`src/rtl/riscv_mem_arbiter.sv`:
```
// Serialises the core's per-cycle data access and instruction fetch onto one
// shared memory port, stalling the core until both have completed.
module riscv_mem_arbiter #(
    parameter logic [31:0] NOP_INSTR = 32'h0000_0013,
    parameter int unsigned TIMEOUT   = 64,
    parameter logic [31:0] ERR_DATA  = 32'hDEAD_BEEF
) (
    input  logic        clk,
    input  logic        reset,
    input  logic [31:0] icache_addr,
    input  logic        icache_re,
    input  logic [31:0] dcache_addr,
    input  logic        dcache_re,
    input  logic [3:0]  dcache_we,
    input  logic [31:0] dcache_din,
    output logic [31:0] icache_dout,
    output logic [31:0] dcache_dout,
    output logic        stall,
    output logic        mem_req_valid,
    input  logic        mem_req_ready,
    output logic [31:0] mem_req_addr,
    output logic [3:0]  mem_req_we,
    output logic [31:0] mem_req_wdata,
    input  logic        mem_resp_valid,
    input  logic [31:0] mem_resp_data,
    output logic        err,
    output logic [31:0] stall_count
);

    typedef enum logic [2:0] {
        ISSUE  = 3'd0,
        D_REQ  = 3'd1,
        D_WAIT = 3'd2,
        I_REQ  = 3'd3,
        I_WAIT = 3'd4
    } state_t;

    localparam logic [15:0] TMO_LAST  = 16'(TIMEOUT - 1);
    localparam logic [31:0] WORD_MASK = 32'hFFFF_FFFC;

    state_t      state_r, state_next_s;
    logic        stall_r, req_valid_r, err_r;
    logic [31:0] req_addr_r, req_wdata_r, req_addr_next_s, req_wdata_next_s;
    logic [3:0]  req_we_r, req_we_next_s, dwe_r;
    logic [31:0] iaddr_r, icache_dout_r, dcache_dout_r, stall_count_r;
    logic        ire_r;
    logic [15:0] tcnt_r;
    logic        in_wait_s, tmo_hit_s, done_s;

    assign in_wait_s = (state_r == D_WAIT) || (state_r == I_WAIT);
    // Abandon a transaction only when its last allowed wait cycle also lacks a response
    assign tmo_hit_s = in_wait_s && !mem_resp_valid && (tcnt_r == TMO_LAST);
    assign done_s    = mem_resp_valid || tmo_hit_s;

    // Next-state decode: data access is always serviced before the fetch
    always_comb begin
        state_next_s = state_r;
        case (state_r)
            ISSUE: begin
                if (dcache_re || (dcache_we != 4'b0000)) begin
                    state_next_s = D_REQ;
                end else if (icache_re) begin
                    state_next_s = I_REQ;
                end else begin
                    state_next_s = ISSUE;
                end
            end
            D_REQ:   state_next_s = mem_req_ready ? D_WAIT : D_REQ;
            D_WAIT: begin
                if (done_s) begin
                    state_next_s = ire_r ? I_REQ : ISSUE;
                end else begin
                    state_next_s = D_WAIT;
                end
            end
            I_REQ:   state_next_s = mem_req_ready ? I_WAIT : I_REQ;
            I_WAIT:  state_next_s = done_s ? ISSUE : I_WAIT;
            default: state_next_s = ISSUE;
        endcase
    end

    // Request fields load on entry to a REQ state and hold steady through backpressure
    always_comb begin
        req_addr_next_s  = req_addr_r;
        req_we_next_s    = req_we_r;
        req_wdata_next_s = req_wdata_r;
        if ((state_r == ISSUE) && (state_next_s == D_REQ)) begin
            req_addr_next_s  = dcache_addr & WORD_MASK;
            req_we_next_s    = dcache_we;
            req_wdata_next_s = dcache_din;
        end else if ((state_r == ISSUE) && (state_next_s == I_REQ)) begin
            req_addr_next_s  = icache_addr & WORD_MASK;
            req_we_next_s    = 4'b0000;
            req_wdata_next_s = 32'h0000_0000;
        end else if ((state_r == D_WAIT) && (state_next_s == I_REQ)) begin
            req_addr_next_s  = iaddr_r & WORD_MASK;
            req_we_next_s    = 4'b0000;
            req_wdata_next_s = 32'h0000_0000;
        end else begin
            req_addr_next_s  = req_addr_r;
            req_we_next_s    = req_we_r;
            req_wdata_next_s = req_wdata_r;
        end
    end

    // State register with stall and request-valid registered from the next state
    always_ff @(posedge clk or negedge reset) begin
        if (!reset) begin
            state_r     <= ISSUE;
            stall_r     <= 1'b0;
            req_valid_r <= 1'b0;
        end else begin
            state_r     <= state_next_s;
            stall_r     <= (state_next_s != ISSUE);
            req_valid_r <= (state_next_s == D_REQ) || (state_next_s == I_REQ);
        end
    end

    // Memory request address, byte mask and write data
    always_ff @(posedge clk or negedge reset) begin
        if (!reset) begin
            req_addr_r  <= 32'h0000_0000;
            req_we_r    <= 4'b0000;
            req_wdata_r <= 32'h0000_0000;
        end else begin
            req_addr_r  <= req_addr_next_s;
            req_we_r    <= req_we_next_s;
            req_wdata_r <= req_wdata_next_s;
        end
    end

    // Core inputs are sampled only while the pipeline is free
    always_ff @(posedge clk or negedge reset) begin
        if (!reset) begin
            iaddr_r <= 32'h0000_0000;
            ire_r   <= 1'b0;
            dwe_r   <= 4'b0000;
        end else if (state_r == ISSUE) begin
            iaddr_r <= icache_addr;
            ire_r   <= icache_re;
            dwe_r   <= dcache_we;
        end else begin
            iaddr_r <= iaddr_r;
            ire_r   <= ire_r;
            dwe_r   <= dwe_r;
        end
    end

    // Wait-cycle counter, zero on every entry to a WAIT state
    always_ff @(posedge clk or negedge reset) begin
        if (!reset) begin
            tcnt_r <= 16'h0000;
        end else if (in_wait_s) begin
            tcnt_r <= tcnt_r + 16'h0001;
        end else begin
            tcnt_r <= 16'h0000;
        end
    end

    // Read data return, timeout substitution values and the sticky error flag
    always_ff @(posedge clk or negedge reset) begin
        if (!reset) begin
            icache_dout_r <= NOP_INSTR;
            dcache_dout_r <= 32'h0000_0000;
            err_r         <= 1'b0;
        end else begin
            if ((state_r == D_WAIT) && (dwe_r == 4'b0000) && mem_resp_valid) begin
                dcache_dout_r <= mem_resp_data;
            end else if ((state_r == D_WAIT) && (dwe_r == 4'b0000) && tmo_hit_s) begin
                dcache_dout_r <= ERR_DATA;
            end else begin
                dcache_dout_r <= dcache_dout_r;
            end
            if ((state_r == I_WAIT) && mem_resp_valid) begin
                icache_dout_r <= mem_resp_data;
            end else if ((state_r == I_WAIT) && tmo_hit_s) begin
                icache_dout_r <= NOP_INSTR;
            end else begin
                icache_dout_r <= icache_dout_r;
            end
            err_r <= err_r | tmo_hit_s;
        end
    end

    // Stalled-cycle counter, wraps naturally at 32 bits
    always_ff @(posedge clk or negedge reset) begin
        if (!reset) begin
            stall_count_r <= 32'h0000_0000;
        end else if (stall_r) begin
            stall_count_r <= stall_count_r + 32'h0000_0001;
        end else begin
            stall_count_r <= stall_count_r;
        end
    end

    assign stall         = stall_r;
    assign mem_req_valid = req_valid_r;
    assign mem_req_addr  = req_addr_r;
    assign mem_req_we    = req_we_r;
    assign mem_req_wdata = req_wdata_r;
    assign icache_dout   = icache_dout_r;
    assign dcache_dout   = dcache_dout_r;
    assign err           = err_r;
    assign stall_count   = stall_count_r;

endmodule
```
`config.mk`:
```
export PLATFORM = asap7
export DESIGN_NAME = riscv_mem_arbiter
export DESIGN_NICKNAME = d
export VERILOG_FILES = /design/src/rtl/riscv_mem_arbiter.sv
export SDC_FILE = /design/constraint.sdc
export NUM_CORES = 1
export LEC_CHECK = 0
export ABC_AREA = 1
export BUFFER_PORTS_ARGS = -buffer_cell BUFx2_ASAP7_75t_R
export CAP_MARGIN = 25
export CELL_PAD_IN_SITES_DETAIL_PLACEMENT = 1
export CELL_PAD_IN_SITES_GLOBAL_PLACEMENT = 1
export CORE_ASPECT_RATIO = 1.5
export CORE_MARGIN = 1
export CORE_UTILIZATION = 43
export CORNER = BC
export CTS_CLUSTER_SIZE = 40
export DETAILED_ROUTE_END_ITERATION = 16
export PLACE_DENSITY = 0.82
export SYNTH_ARGS = -nofsm -noshare
export SYNTH_HDL_FRONTEND = slang
export SYNTH_SLANG_ARGS = --single-unit
```
`constraint.sdc`:
```
# times in ps, capacitances in fF
create_clock -name clk -period 310 [get_ports clk]
set_input_delay 62 -clock clk [delete_from_list [all_inputs] [get_ports clk]]
set_output_delay 62 -clock clk [all_outputs]
set_load 5 [all_outputs]
```
### Word level (Yosys, flattened, before mapping)

Index checks and enable logic that the tools add are counted.
Widths: inputs -> output; s select.

* register bits: 223
* word-level logic and storage cells: 68

* add/sub/neg operators: 2
* bitwise operators: 1
* reductions and logical operators: 22
* equal/unequal tests: 7
* muxes and demuxes: 22

Operators with widths (number)
* $mux 32: 10
* $add 32x1->32 const B: 1
* $add 16x1->16 const B: 1
* $eq 16x6->1 const B: 1
* $mux 16: 1
* $pmux 3 s5: 1
* $mux 4: 3
* $logic_and 1x1->1: 10
* $eq 3x2->1 const B: 3
* $mux 3: 3
* $mux 2: 4
* $eq 3x1->1 const B: 2
* $reduce_bool 3->1: 2
* $logic_not 4->1: 1
* $logic_or 1x1->1: 4
* $reduce_bool 2->1: 2
* $reduce_bool 4->1: 1
* $eq 3x3->1 const B: 1
* $logic_not 3->1: 1
* $logic_not 1->1: 1
* $or 1x1->1: 1

### Logic depth before layout (Yosys ltp)

Gate-level depths: netlist of run 1.

* depth after elaboration: 12
* gate-level depth with buffers: 11
* gate-level depth less buffers: 9

### Worst setup path before layout of run 1

Ideal clock, no wire load.

* path kind: input to register
* start point: input port dcache_we[2]
* end point: register req_addr_r[17] (netlist: mem_req_addr[17])
* required time: 295.0 ps
* cell stages on the path: 10
* path slack: 79.8 ps
* path buffers: 2
* arrival time: 215.3 ps
* cells stage by stage: NOR2x1 NAND3x2 NAND2x1 AND2x2 INVx1 AOI21x1 BUFx3 BUFx4f NAND2x1 NAND2x1

* word-level cells in the longest chain between the ends: 8

RTL lines
* start: declaration: RTL line 14 `input logic [3:0] dcache_we,`
* $reduce_bool 4->1 (*): RTL line 60 `if (dcache_re || (dcache_we != 4'b0000)) begin`
* $logic_or 1x1->1 (*): RTL line 60
* $mux 3 (*): RTL line 60
* $pmux 3 s5 (*): RTL line 58 `case (state_r)`
* $eq 3x2->1: RTL line 91, 95
* $logic_and 1x1->1: RTL line 91 `end else if ((state_r == ISSUE) && (state_next_s == I_REQ)) begin`
* $mux 32: RTL line 91
* $mux 32: RTL line 87 `if ((state_r == ISSUE) && (state_next_s == D_REQ)) begin`
* end signal: assignment: RTL line 126 `req_addr_r <= req_addr_next_s;`
* end: declaration: RTL line 43 `logic [31:0] req_addr_r, req_wdata_r, req_addr_next_s, req_wdata_next_s;`

Mark *: on every way between the ends. The rest lies on a longest branch, timed or not.
A chain may end at the register's enable or synchronous reset.

### Final worst setup path of run 1

* start point: register state_r[1]
* end point: register req_addr_r[29] (netlist: mem_req_addr[29])

* word-level cells in the longest chain between the ends: 11

RTL lines
* start: declaration: RTL line 41 `state_t state_r, state_next_s;`
* start signal: assignment: RTL line 113 `state_r <= state_next_s;`
* $eq 3x2->1 or $eq 3x3->1 (tied branches): RTL line 50, 58, 95
* $logic_or 1x1->1: RTL line 50 `assign in_wait_s = (state_r == D_WAIT) || (state_r == I_WAIT);`
* $logic_and 1x1->1 (2 in series): RTL line 52 `assign tmo_hit_s = in_wait_s && !mem_resp_valid && (tcnt_r == TMO_LAST);`
* $logic_or 1x1->1: RTL line 53 `assign done_s = mem_resp_valid || tmo_hit_s;`
* $mux 2 or $mux 3 (tied branches): RTL line 70, 77
* $pmux 3 s5: RTL line 58
* $eq 3x2->1: RTL line 91, 95
* $logic_and 1x1->1: RTL line 91
* $mux 32: RTL line 91
* $mux 32: RTL line 87

Parallel ways exist; a longest one is shown, timed or not.

==> metrics.md, run 1 <==
| Metric | Value |
|---|---|
| Outcome | `finished clean` |
| Row cnt | `87` |
| Root Buffer Master | `BUFx8` |
| Capture instance of the worst register-to-register path | `mem_req_addr[29]` |
| Final antenna diode count | `0` |
| Class of the most critical setup path | `reg2reg` |
| Logic depth of the worst register-to-register path | `9` |
| Count of input and output buffers | `298` |
| Number of ports placed on the die boundary | `305` |
| Hold buffer count at cts | `0` |
| Max Slew Vio Count | `0` |
| Type of the most critical hold path | `in2reg` |
| Total congestion overflow after global routing | `0` |
| Launch point of the worst reg-to-reg path | `state_r[1]` |
| Area Overhead vs Synth | `24.5%` |
| First-pass GRT wire length | `6030 µm` |
| Per-cell via count in the routed design | `6.35` |
| Cell area power density | `27,500 mW/mm²` |
| Number of clock sinks | `218` |
| Critical Path AT | `329 ps` |
| Kind of end point of the critical path | `flop` |
| Count of placed standard cells including taps | `1,798` |
| All-layer global routing usage | `9.99%` |
| Inserted Clock Buffers | `12` |
| DRC violation total after the first TritonRoute iteration | `200` |
| Clock skew after layout | `5.71 ps` |
| Number of post-CTS setup repair buffers | `0` |
| Detail Route M4 WL | `386 µm` |
| Syn Area/Cell | `0.142 µm²` |
| Fraction of layout instances using a drive strength above 1 | `23.7%` |
| Headroom to the max-slew limit | `51.7%` |
| Top routing layer in use | `M6` |
| Buffers from clock root to sink, at most | `3` |
| CTS tree | `done` |
| Core region area | `370 µm²` |
| Number of nets at the end of the flow | `1,776` |
| Clock transition at the registers of the reported paths | `18 ps` |
| Drt wl/cell | `2.10 µm` |
| Seq/Total Area, Yosys | `51.2%` |
| Launch point of the critical path | `state_r[1]` |
| DR WL M3 | `1930 µm` |
| Endpoint required time on the critical path | `355 ps` |
| Endpoints failing setup | `0` |
| Number of warnings issued by yosys | `1` |
| Final period utilization | `91.6%` |
| Number of max-cap violations | `0` |
| Die area | `458 µm²` |
| Total chip power | `0.00552 W` |
| Clock latency on the worst-skew pair | `61 ps` |
| Post-CTS Resized | `0` |
| Least-Margin Pin Slew | `154 ps` |
| Final core utilization | `54.2%` |
| Slowest CP cell | `DFFASRHQNx1` |
| Cell count after synthesis | `1,136` |
| Unrepaired setup endpoints after global routing | `false` |
| Final setup TNS | `0 ps` |
| Critical path, cell by cell | `INVx1, NOR2x2, NAND2x1, AND2x2, INVx1, AOI21x1, BUFx3, NAND2x1, NAND2x1` |
| Total iterations of the first detailed-routing run | `4` |
| Vias in the first global route | `11,400` |
| Final critical-path required period | `284 ps` |
| Count of endpoints failing hold in the final timing report | `0` |
| Crit path launch type | `flop` |
| Count of H-tree levels built during CTS | `1` |
| Detailed-route via count | `11,500` |
| Max VDD drop | `0.0110 V` |
| Number of cells in the finished layout apart from fillers | `1,817` |
| Final wirelength | `3820 µm` |
| Maximum number of pins on one net before global-route repair | `79` |
| Post-DP HPWL | `2920 µm` |
| Unique masters post-synth | `28` |
| Worst path most repeated cell | `NAND2x1` |
| Synth Register Bits | `218` |
| Area of the mapped netlist | `161 µm²` |
| Die Ht | `25.7 µm` |
| Achievable clock frequency | `3520 MHz` |
| LEAKAGE | `90.6 nW` |
| Weighted congestion reported at the end of routability-driven placement | `0.549` |
| X dimension of the die | `17.8 µm` |
| Crit Path Max Fanout | `30` |
| Routed M2 length | `1350 µm` |
| Initial cell density of the core | `43.6%` |
| Timing endpoint of the critical path | `mem_req_addr[29]` |
| Slowest Stage Delay on Critical Path | `58 ps` |
| Post-route antenna net violation count | `0` |
| Final routed DRC violation total | `0` |
| Reg-to-reg slack, setup | `26 ps` |
==> registers in the layout, summed over array words and instances (netlist names), 16 cells and up <==
name and cells:
mem_req_wdata 32, iaddr_r 30, stall_count 32, tcnt_r 16
dcache_dout 32, icache_dout 32, mem_req_addr 30
==> worst min-delay path by stage <==
stage | from | end | cells after the start
4_1_cts | icache_addr[20] | iaddr_r[20] | 2
6_report | icache_addr[16] | iaddr_r[16] | 2
3_3_place_gp | icache_dout[28] | icache_dout[28] | 1
5_1_grt | icache_addr[16] | iaddr_r[16] | 2
3_5_place_dp | dcache_dout[4] | dcache_dout[4] | 1
2_1_floorplan | reset | icache_dout[0] | 0
==> cell usage after synthesis <==
master | instances | area share (%)
NAND2x1 | 139 | 7.5
OAI21x1 | 71 | 5.1
TIEHIx1 | 1 | 0.027
BUFx3 | 4 | 0.22
INVx1 | 239 | 6.5
OAI22x1 | 37 | 3.3
NAND3x1 | 6 | 0.60
AOI21x1 | 42 | 3.0
AND2x2 | 17 | 0.92
AND3x1 | 50 | 2.7
AND3x2 | 1 | 0.063
NAND3x2 | 1 | 0.18
NAND2x2 | 2 | 0.18
DFFASRHQNx1 | 218 | 51
OR2x2 | 3 | 0.16
NOR2x2 | 2 | 0.18
OA21x2 | 2 | 0.13
BUFx2 | 47 | 2.1
BUFx4f | 2 | 0.14
NOR3x1 | 3 | 0.30
OR4x1 | 4 | 0.25
AND4x1 | 5 | 0.32
AO21x1 | 79 | 4.3
XOR2x2 | 17 | 1.7
INVx2 | 2 | 0.072
NOR2x1 | 113 | 6.1
TIELOx1 | 1 | 0.027
AOI22x1 | 28 | 2.5
==> report_power, final <==
part / switching [W] / internal, W
registers: 0.000297 / 0.00160
clock network: 0.000359 / 0.000388
logic: 0.00183 / 0.00105
==> through the flow <==
step | cell area [µm²] | setup WS [ps] | hold slack [ps]
5_1_grt | 201 | 14.4 | 9.28
4_1_cts | 201 | 28.7 | 10.7
6_report | 201 | 26.2 | 13.2
2_1_floorplan | 171 | 79.8 | 36.2
3_3_place_gp | 196 | 37.4 | 37.3
3_5_place_dp | 196 | 33.7 | 37.6
==> layout by cell type (no fill, tap or decap) <==
master,n
BUFx16f,10
BUFx8,4
AND4x1,5
OR4x1,4
NAND2x1,138
BUFx4,1
INVx1,239
TIEHIx1,218
OAI22x1,37
AO21x1,79
INVx2,2
NOR3x1,3
NOR2x2,2
BUFx6f,9
AND3x2,1
NAND2x2,3
INVx4,1
AOI22x1,28
NAND3x2,1
XOR2x2,17
OR2x2,3
AND3x1,50
OAI21x1,71
NOR2x1,113
AND2x2,17
BUFx3,16
BUFx2,300
NAND3x1,6
TIELOx1,2
OA21x2,2
DFFASRHQNx1,218
BUFx12,1
AOI21x1,42
==> kinds of logic after synthesis <==
group / share of synthesized area, %
buffers and inverters: 9.04
AND/OR/NAND/NOR: 19.5
XOR/XNOR: 1.69
AO/OA/AOI/OAI: 18.5
other: 0.0542
flip-flops: 51.2
==> cell type report <==
cell class,count,area [µm²]
timing repair buffer,323,24.5
inverter,241,10.6
clock buffer,18,4.36
clock inverter,1,0.0875
fill,2682,170
multi-input combinational,622,64.1
tie,220,9.62
tap,174,5.07
sequential,218,82.6
==> routing by layer <==
| layer | vias to the layer above | track usage [%] |
|---|---|---|
| M3 | 680 | 20.9 |
| M7 | - | 0 |
| M1 | 4301 | - |
| M2 | 6413 | 21.8 |
| M6 | 0 | 0 |
| M4 | 140 | 3.33 |
| M5 | 2 | 2.81 |
==> worst max-delay path, delay by kind of cell, from the launching register on <==
kind                   cells  cell delay [ps]
AO/OA/AOI/OAI              1               11
buffers and inverters      3               66
flip-flops                 1               58
AND/OR/NAND/NOR            5              108
No activity file was read; power rests on OpenSTA's default activity.
==> run 2, diff against run 1 <==
--- a/config.mk
+++ b/config.mk
@@ -5,7 +5,7 @@
 export SDC_FILE = /design/constraint.sdc
 export NUM_CORES = 1
 export LEC_CHECK = 0
-export ABC_AREA = 1
+export ABC_AREA = 0
 export BUFFER_PORTS_ARGS = -buffer_cell BUFx2_ASAP7_75t_R
 export CAP_MARGIN = 25
 export CELL_PAD_IN_SITES_DETAIL_PLACEMENT = 1
==> metrics.md, run 2 <==
| Metric | Value |
|---|---|
| Number of warnings issued by yosys | `1` |
| Largest cells by area after synthesis | `DFFASRHQNx1 56%, INVx1 5.4%, OA22x2 5.3%, AO32x1 4.8%, AOI22x1 3.3%` |
| Crit path launch type | `flop` |
| Row cnt | `83` |
| Number of clock sinks | `218` |
| Inserted Clock Buffers | `12` |
| Ys async rst share | `100%` |
| Final setup TNS | `0 ps` |
| Core region area | `338 µm²` |
| CTS tree | `done` |
| Proportion of netlist area held by the largest area contributor | `55.9%` |
| Fraction of layout instances using a drive strength above 1 | `34.3%` |
| First-pass GRT wire length | `5810 µm` |
| Die area | `423 µm²` |
| Final critical-path required period | `281 ps` |
| Per-cell via count in the routed design | `6.88` |
| Highest-count cells in the layout ignoring fill and taps | `300 x BUFx2, 218 x DFFASRHQNx1, 218 x TIEHIx1` |
| Hold buffer count at cts | `0` |
| Detail Route M4 WL | `396 µm` |
| Count of input and output buffers | `298` |
| Launch point of the worst reg-to-reg path | `tcnt_r[0]` |
| Number of ports placed on the die boundary | `305` |
| Final routed DRC violation total | `0` |
| Cell count after synthesis | `918` |
| X dimension of the die | `17.1 µm` |
| Final wirelength | `3740 µm` |
| Root Buffer Master | `BUFx8` |
| Max VDD drop | `0.0114 V` |
| Max Slew Vio Count | `0` |
| Clock latency on the worst-skew pair | `61 ps` |
| Top flip-flop cell by instance count after synthesis | `DFFASRHQNx1` |
| Final period utilization | `90.6%` |
| Crit Path Max Fanout | `32` |
| Unrepaired setup endpoints after global routing | `false` |
| All-layer global routing usage | `10.5%` |
| Least-Margin Pin Slew | `139 ps` |
| Reg-to-reg slack, setup | `29 ps` |
| Count of H-tree levels built during CTS | `1` |
| Post-route antenna net violation count | `0` |
| DRC violation total after the first TritonRoute iteration | `257` |
| Drt wl/cell | `2.38 µm` |
| Post-DP HPWL | `2770 µm` |
| Routed M2 length | `1250 µm` |
| Weighted congestion reported at the end of routability-driven placement | `0.559` |
| Maximum number of pins on one net before global-route repair | `71` |
| Outcome | `finished clean` |
| Die Ht | `24.7 µm` |
| Syn Area/Cell | `0.161 µm²` |
| Initial cell density of the core | `43.8%` |
| Count of endpoints failing hold in the final timing report | `0` |
| Most frequent cells after synthesis | `218 x DFFASRHQNx1, 184 x INVx1, 61 x AO32x1` |
| Clock skew after layout | `5.98 ps` |
| Type of the most critical hold path | `in2async` |
| Vias in the first global route | `10,600` |
| Most common cell after layout, fill and taps aside | `BUFx2` |
| Number of post-CTS setup repair buffers | `0` |
| Detailed-route via count | `10,800` |
| Achievable clock frequency | `3560 MHz` |
| Cell area power density | `28,100 mW/mm²` |
| DR WL M3 | `1920 µm` |
| LEAKAGE | `78.3 nW` |
| Post-CTS Resized | `0` |
| Endpoints failing setup | `0` |
| Capture instance of the worst register-to-register path | `icache_dout[29]` |
| Most common cell in the synthesized netlist | `DFFASRHQNx1` |
| Synth Register Bits | `218` |
| Headroom to the max-slew limit | `56.6%` |
| Endpoint required time on the critical path | `364 ps` |
| Area Overhead vs Synth | `25.5%` |
| Unique masters post-synth | `32` |
| Clock transition at the registers of the reported paths | `14 ps` |
| Total congestion overflow after global routing | `0` |
| Seq/Total Area, Yosys | `55.9%` |
| Logic depth of the worst register-to-register path | `5` |
| Min Hold Slack | `8.78 ps` |
| Number of max-cap violations | `0` |
| Class of the most critical setup path | `reg2reg` |
| Buffers from clock root to sink, at most | `3` |
| Post-synthesis cell type with the largest combined area | `DFFASRHQNx1` |
| Final antenna diode count | `0` |
| Number of nets at the end of the flow | `1,541` |
| Kind of end point of the critical path | `flop` |
| Total iterations of the first detailed-routing run | `4` |
| Critical Path AT | `335 ps` |
| Area of the mapped netlist | `148 µm²` |
-- run 2: how the worst max path moves through the flow --
stage	start	slack, ps	to	cells after the start
2_1_floorplan	tcnt_r[0]	80	tcnt_r[15]	5
3_3_place_gp	tcnt_r[0]	38	icache_dout[10]	5
3_5_place_dp	tcnt_r[0]	38	icache_dout[31]	5
4_1_cts	tcnt_r[0]	34	icache_dout[23]	5
5_1_grt	tcnt_r[0]	25	icache_dout[29]	5
6_report	tcnt_r[0]	29	icache_dout[29]	5
-- run 2: final cells by class --
class	instances	area (µm²)
sequential	218	82.6
clock buffer	17	4.18
timing repair buffer	319	24.1
tap	166	4.84
multi-input combinational	448	51.9
inverter	184	8.05
clock inverter	1	0.102
tie	220	9.62
fill	2334	152
-- run 2: metrics by stage --
step	cells	power [W]	util (%)	setup WS, ps	area [µm²]
floorplan	1136	0.00389	-	79.6	157
global route	1573	0.00539	54.9	24.8	185
CTS	1573	0.00524	54.9	34.3	185
finish	1573	0.00521	54.9	29.3	185
global placement	1555	0.00448	53.7	38.3	181
detailed placement	1555	0.00452	53.7	37.9	181
-- run 2: routing by layer --
layer	GRT usage, %	share of wire [%]	up-vias
M1	-	-	3888
M3	22.6	51	728
M7	0	0	-
M6	0	0	0
M2	21.9	33	6054
M5	3.00	4.4	2
M4	3.60	11	149
-- run 2: cells by family (layout without fill, tap and decap cells) --
| logic type | after synthesis | in the layout | share of synthesized area (%) |
|---|---|---|---|
| AOI/OAI and AO/OA | 280 | 280 | 23.4 |
| xor gates and xnor gates | 27 | 27 | 2.93 |
| buffers and inverters | 250 | 521 | 8.88 |
| DFF | 218 | 218 | 55.9 |
| other | 2 | 220 | 0.0592 |
| and+or+nand+nor | 141 | 141 | 8.80 |
-- run 2: critical path, stage by stage, from the launching register on --
cell and delay [ps]:
DFFASRHQNx1 58, OR5x1 47, OR2x6 25, OA31x2 29, OR4x2 65, AO32x1 39
-- run 2: power breakdown --
group          internal (W)  switching, W
combinational       0.00107       0.00157
sequential          0.00160      0.000236
clock              0.000375      0.000353
total               0.00305       0.00216
==> run 3, diff against run 2 <==
==> constraint.sdc (replaced) <==
# times in ps, capacitances in fF
create_clock -name clk -period 260 [get_ports clk]
set_input_delay 52 -clock clk [delete_from_list [all_inputs] [get_ports clk]]
set_output_delay 52 -clock clk [all_outputs]
set_load 5 [all_outputs]
==> metrics.md, run 3 (same netlist as run 2, synthesis figures left out) <==
| Metric | Value |
|---|---|
| Outcome | `finished clean` |
| Reg-to-reg slack, setup | `11 ps` |
| Number of ports placed on the die boundary | `305` |
| CTS tree | `done` |
| Final routed DRC violation total | `0` |
| LEAKAGE | `83.4 nW` |
| Max Slew Vio Count | `0` |
| Max VDD drop | `0.0117 V` |
| Inserted Clock Buffers | `13` |
| Area Overhead vs Synth | `29.2%` |
| DRC violation total after the first TritonRoute iteration | `168` |
| Endpoint required time on the critical path | `316 ps` |
| Endpoints failing setup | `0` |
| Clock transition at the registers of the reported paths | `15 ps` |
| Post-route antenna net violation count | `0` |
| Number of nets at the end of the flow | `1,596` |
| Logic depth of the worst register-to-register path | `7` |
| Worst Setup Slack, final | `11.2 ps` |
| Final period utilization | `95.7%` |
| Timing endpoint of the critical path | `mem_req_addr[2]` |
| Post-DP HPWL | `2810 µm` |
| Min Hold Slack | `2.27 ps` |
| Total congestion overflow after global routing | `0` |
| Total non-filler cell area in the finished layout | `191 µm²` |
| Core region area | `338 µm²` |
| Die Ht | `24.7 µm` |
| Slowest Stage Delay on Critical Path | `48 ps` |
| Slowest CP cell | `DFFASRHQNx1` |
| Headroom to the max-slew limit | `61.0%` |
| Detailed-route via count | `11,300` |
| Number of inserted filler cells in the final layout | `2,345` |
| X dimension of the die | `17.1 µm` |
| Number of clock sinks | `218` |
| Launch point of the critical path | `tcnt_r[3]` |
| Weighted congestion reported at the end of routability-driven placement | `0.574` |
| Number of max-cap violations | `0` |
| Least-Margin Pin Slew | `125 ps` |
| Maximum number of pins on one net before global-route repair | `63` |
| All-layer global routing usage | `10.6%` |
| Capture instance of the worst register-to-register path | `mem_req_addr[2]` |
| Final setup TNS | `0 ps` |
| First-pass GRT wire length | `5860 µm` |
| Drt wl/cell | `2.35 µm` |
| Clock latency on the worst-skew pair | `63 ps` |
| Unrepaired setup endpoints after global routing | `false` |
| Kind of end point of the critical path | `flop` |
| Crit path launch type | `flop` |
| Launch point of the worst reg-to-reg path | `tcnt_r[3]` |
| Hold Path Stages | `2` |
| Count of endpoints failing hold in the final timing report | `0` |
| Clock skew after layout | `6.31 ps` |
| Final wirelength | `3830 µm` |
| Achievable clock frequency | `4020 MHz` |
| Count of H-tree levels built during CTS | `1` |
| Buffers from clock root to sink, at most | `3` |
| Cell area power density | `33,100 mW/mm²` |
| Final antenna diode count | `0` |
| Row cnt | `83` |
| Die area | `423 µm²` |
| Type of the most critical hold path | `in2reg` |
| DP Worst Slack | `15.3 ps` |
| Critical Path AT | `304 ps` |
| Class of the most critical setup path | `reg2reg` |
| Final critical-path required period | `249 ps` |
| Cell area after placement | `183 µm²` |
| Final core utilization | `56.5%` |
| Initial cell density of the core | `43.8%` |
| Root Buffer Master | `BUFx8` |
| Critical path, cell by cell | `OR5x1, OR2x6, OA31x2, BUFx6f, OAI21x1, BUFx3, AOI21x1` |
| Per-cell via count in the routed design | `6.90` |
| Fraction of layout instances using a drive strength above 1 | `36.9%` |
| Total iterations of the first detailed-routing run | `4` |
| Highest-count cells in the layout ignoring fill and taps | `334 x BUFx2, 218 x DFFASRHQNx1, 218 x TIEHIx1` |
| Vias in the first global route | `10,800` |
| Crit Path Max Fanout | `21` |
| Count of input and output buffers | `298` |
| Most common cell after layout, fill and taps aside | `BUFx2` |
-- run 3: cell types whose count changed in the layout (fill, tap and decap cells not counted), moves of 2 or more --
cell	delta
BUFx2	+34
BUFx3	+13
BUFx6f	+4
BUFx8	+2
INVx3	+3
-- run 3: layout make-up --
class | count | area, µm² | area share [%]
clock buffer | 16 | 4.16 | 2.18
sequential | 218 | 82.6 | 43.3
tie | 220 | 9.62 | 5.04
timing repair buffer | 373 | 28.8 | 15.1
inverter | 184 | 8.05 | 4.22
multi-input combinational | 448 | 51.9 | 27.2
tap | 166 | 4.84 | 2.54
clock inverter | 6 | 0.816 | 0.428
-- run 3: through the flow --
| stage | std cells | total power, W |
|---|---|---|
| 2_1_floorplan | 1136 | 0.00463 |
| 5_1_grt | 1631 | 0.00652 |
| 4_1_cts | 1601 | 0.00634 |
| 6_report | 1631 | 0.00632 |
| 3_3_place_gp | 1573 | 0.00537 |
| 3_5_place_dp | 1573 | 0.00542 |
-- run 3: worst max-delay path, delay by kind of cell, from the launching register on --
family | cells | cell delay [ps]
buffers and inverters | 2 | 56
AND/OR/NAND/NOR | 2 | 61
flip-flops | 1 | 48
AO/OA/AOI/OAI | 3 | 64
-- run 3: timing repair --
item / CTS / global route
hold buffers: 6 / 30
endpoints found under the hold margin: 8 / 30
resized for setup: 0 / 0
setup buffers: 0 / 0
-- run 3: layer usage --
layer / global-route usage, % / wire length [µm] / up-vias / part of all wire [%]
M1: - / - / 4001 / -
M2: 22.1 / 1260 / 6271 / 33
M3: 22.9 / 1970 / 833 / 51
M4: 3.46 / 421 / 150 / 11
M5: 3.09 / 169 / 2 / 4.4
M6: 0.0292 / 1 / 0 / 0.026
M7: 0 / 0 / - / 0
-- run 3: power by group --
| part | switching [W] | internal (W) |
|---|---|---|
| registers | 0.000269 | 0.00191 |
| clock network | 0.000464 | 0.000462 |
| logic | 0.00190 | 0.00131 |
| total | 0.00264 | 0.00368 |
-- run 3: worst min-delay path by stage --
stage / startpoint / endpoint
final: dcache_din[8] / mem_req_wdata[8]
after CTS: mem_resp_data[0] / icache_dout[0]
after floorplan: reset / icache_dout[0]
after detailed placement: err / err
after global routing: mem_resp_data[6] / icache_dout[6]
after global placement: err / err
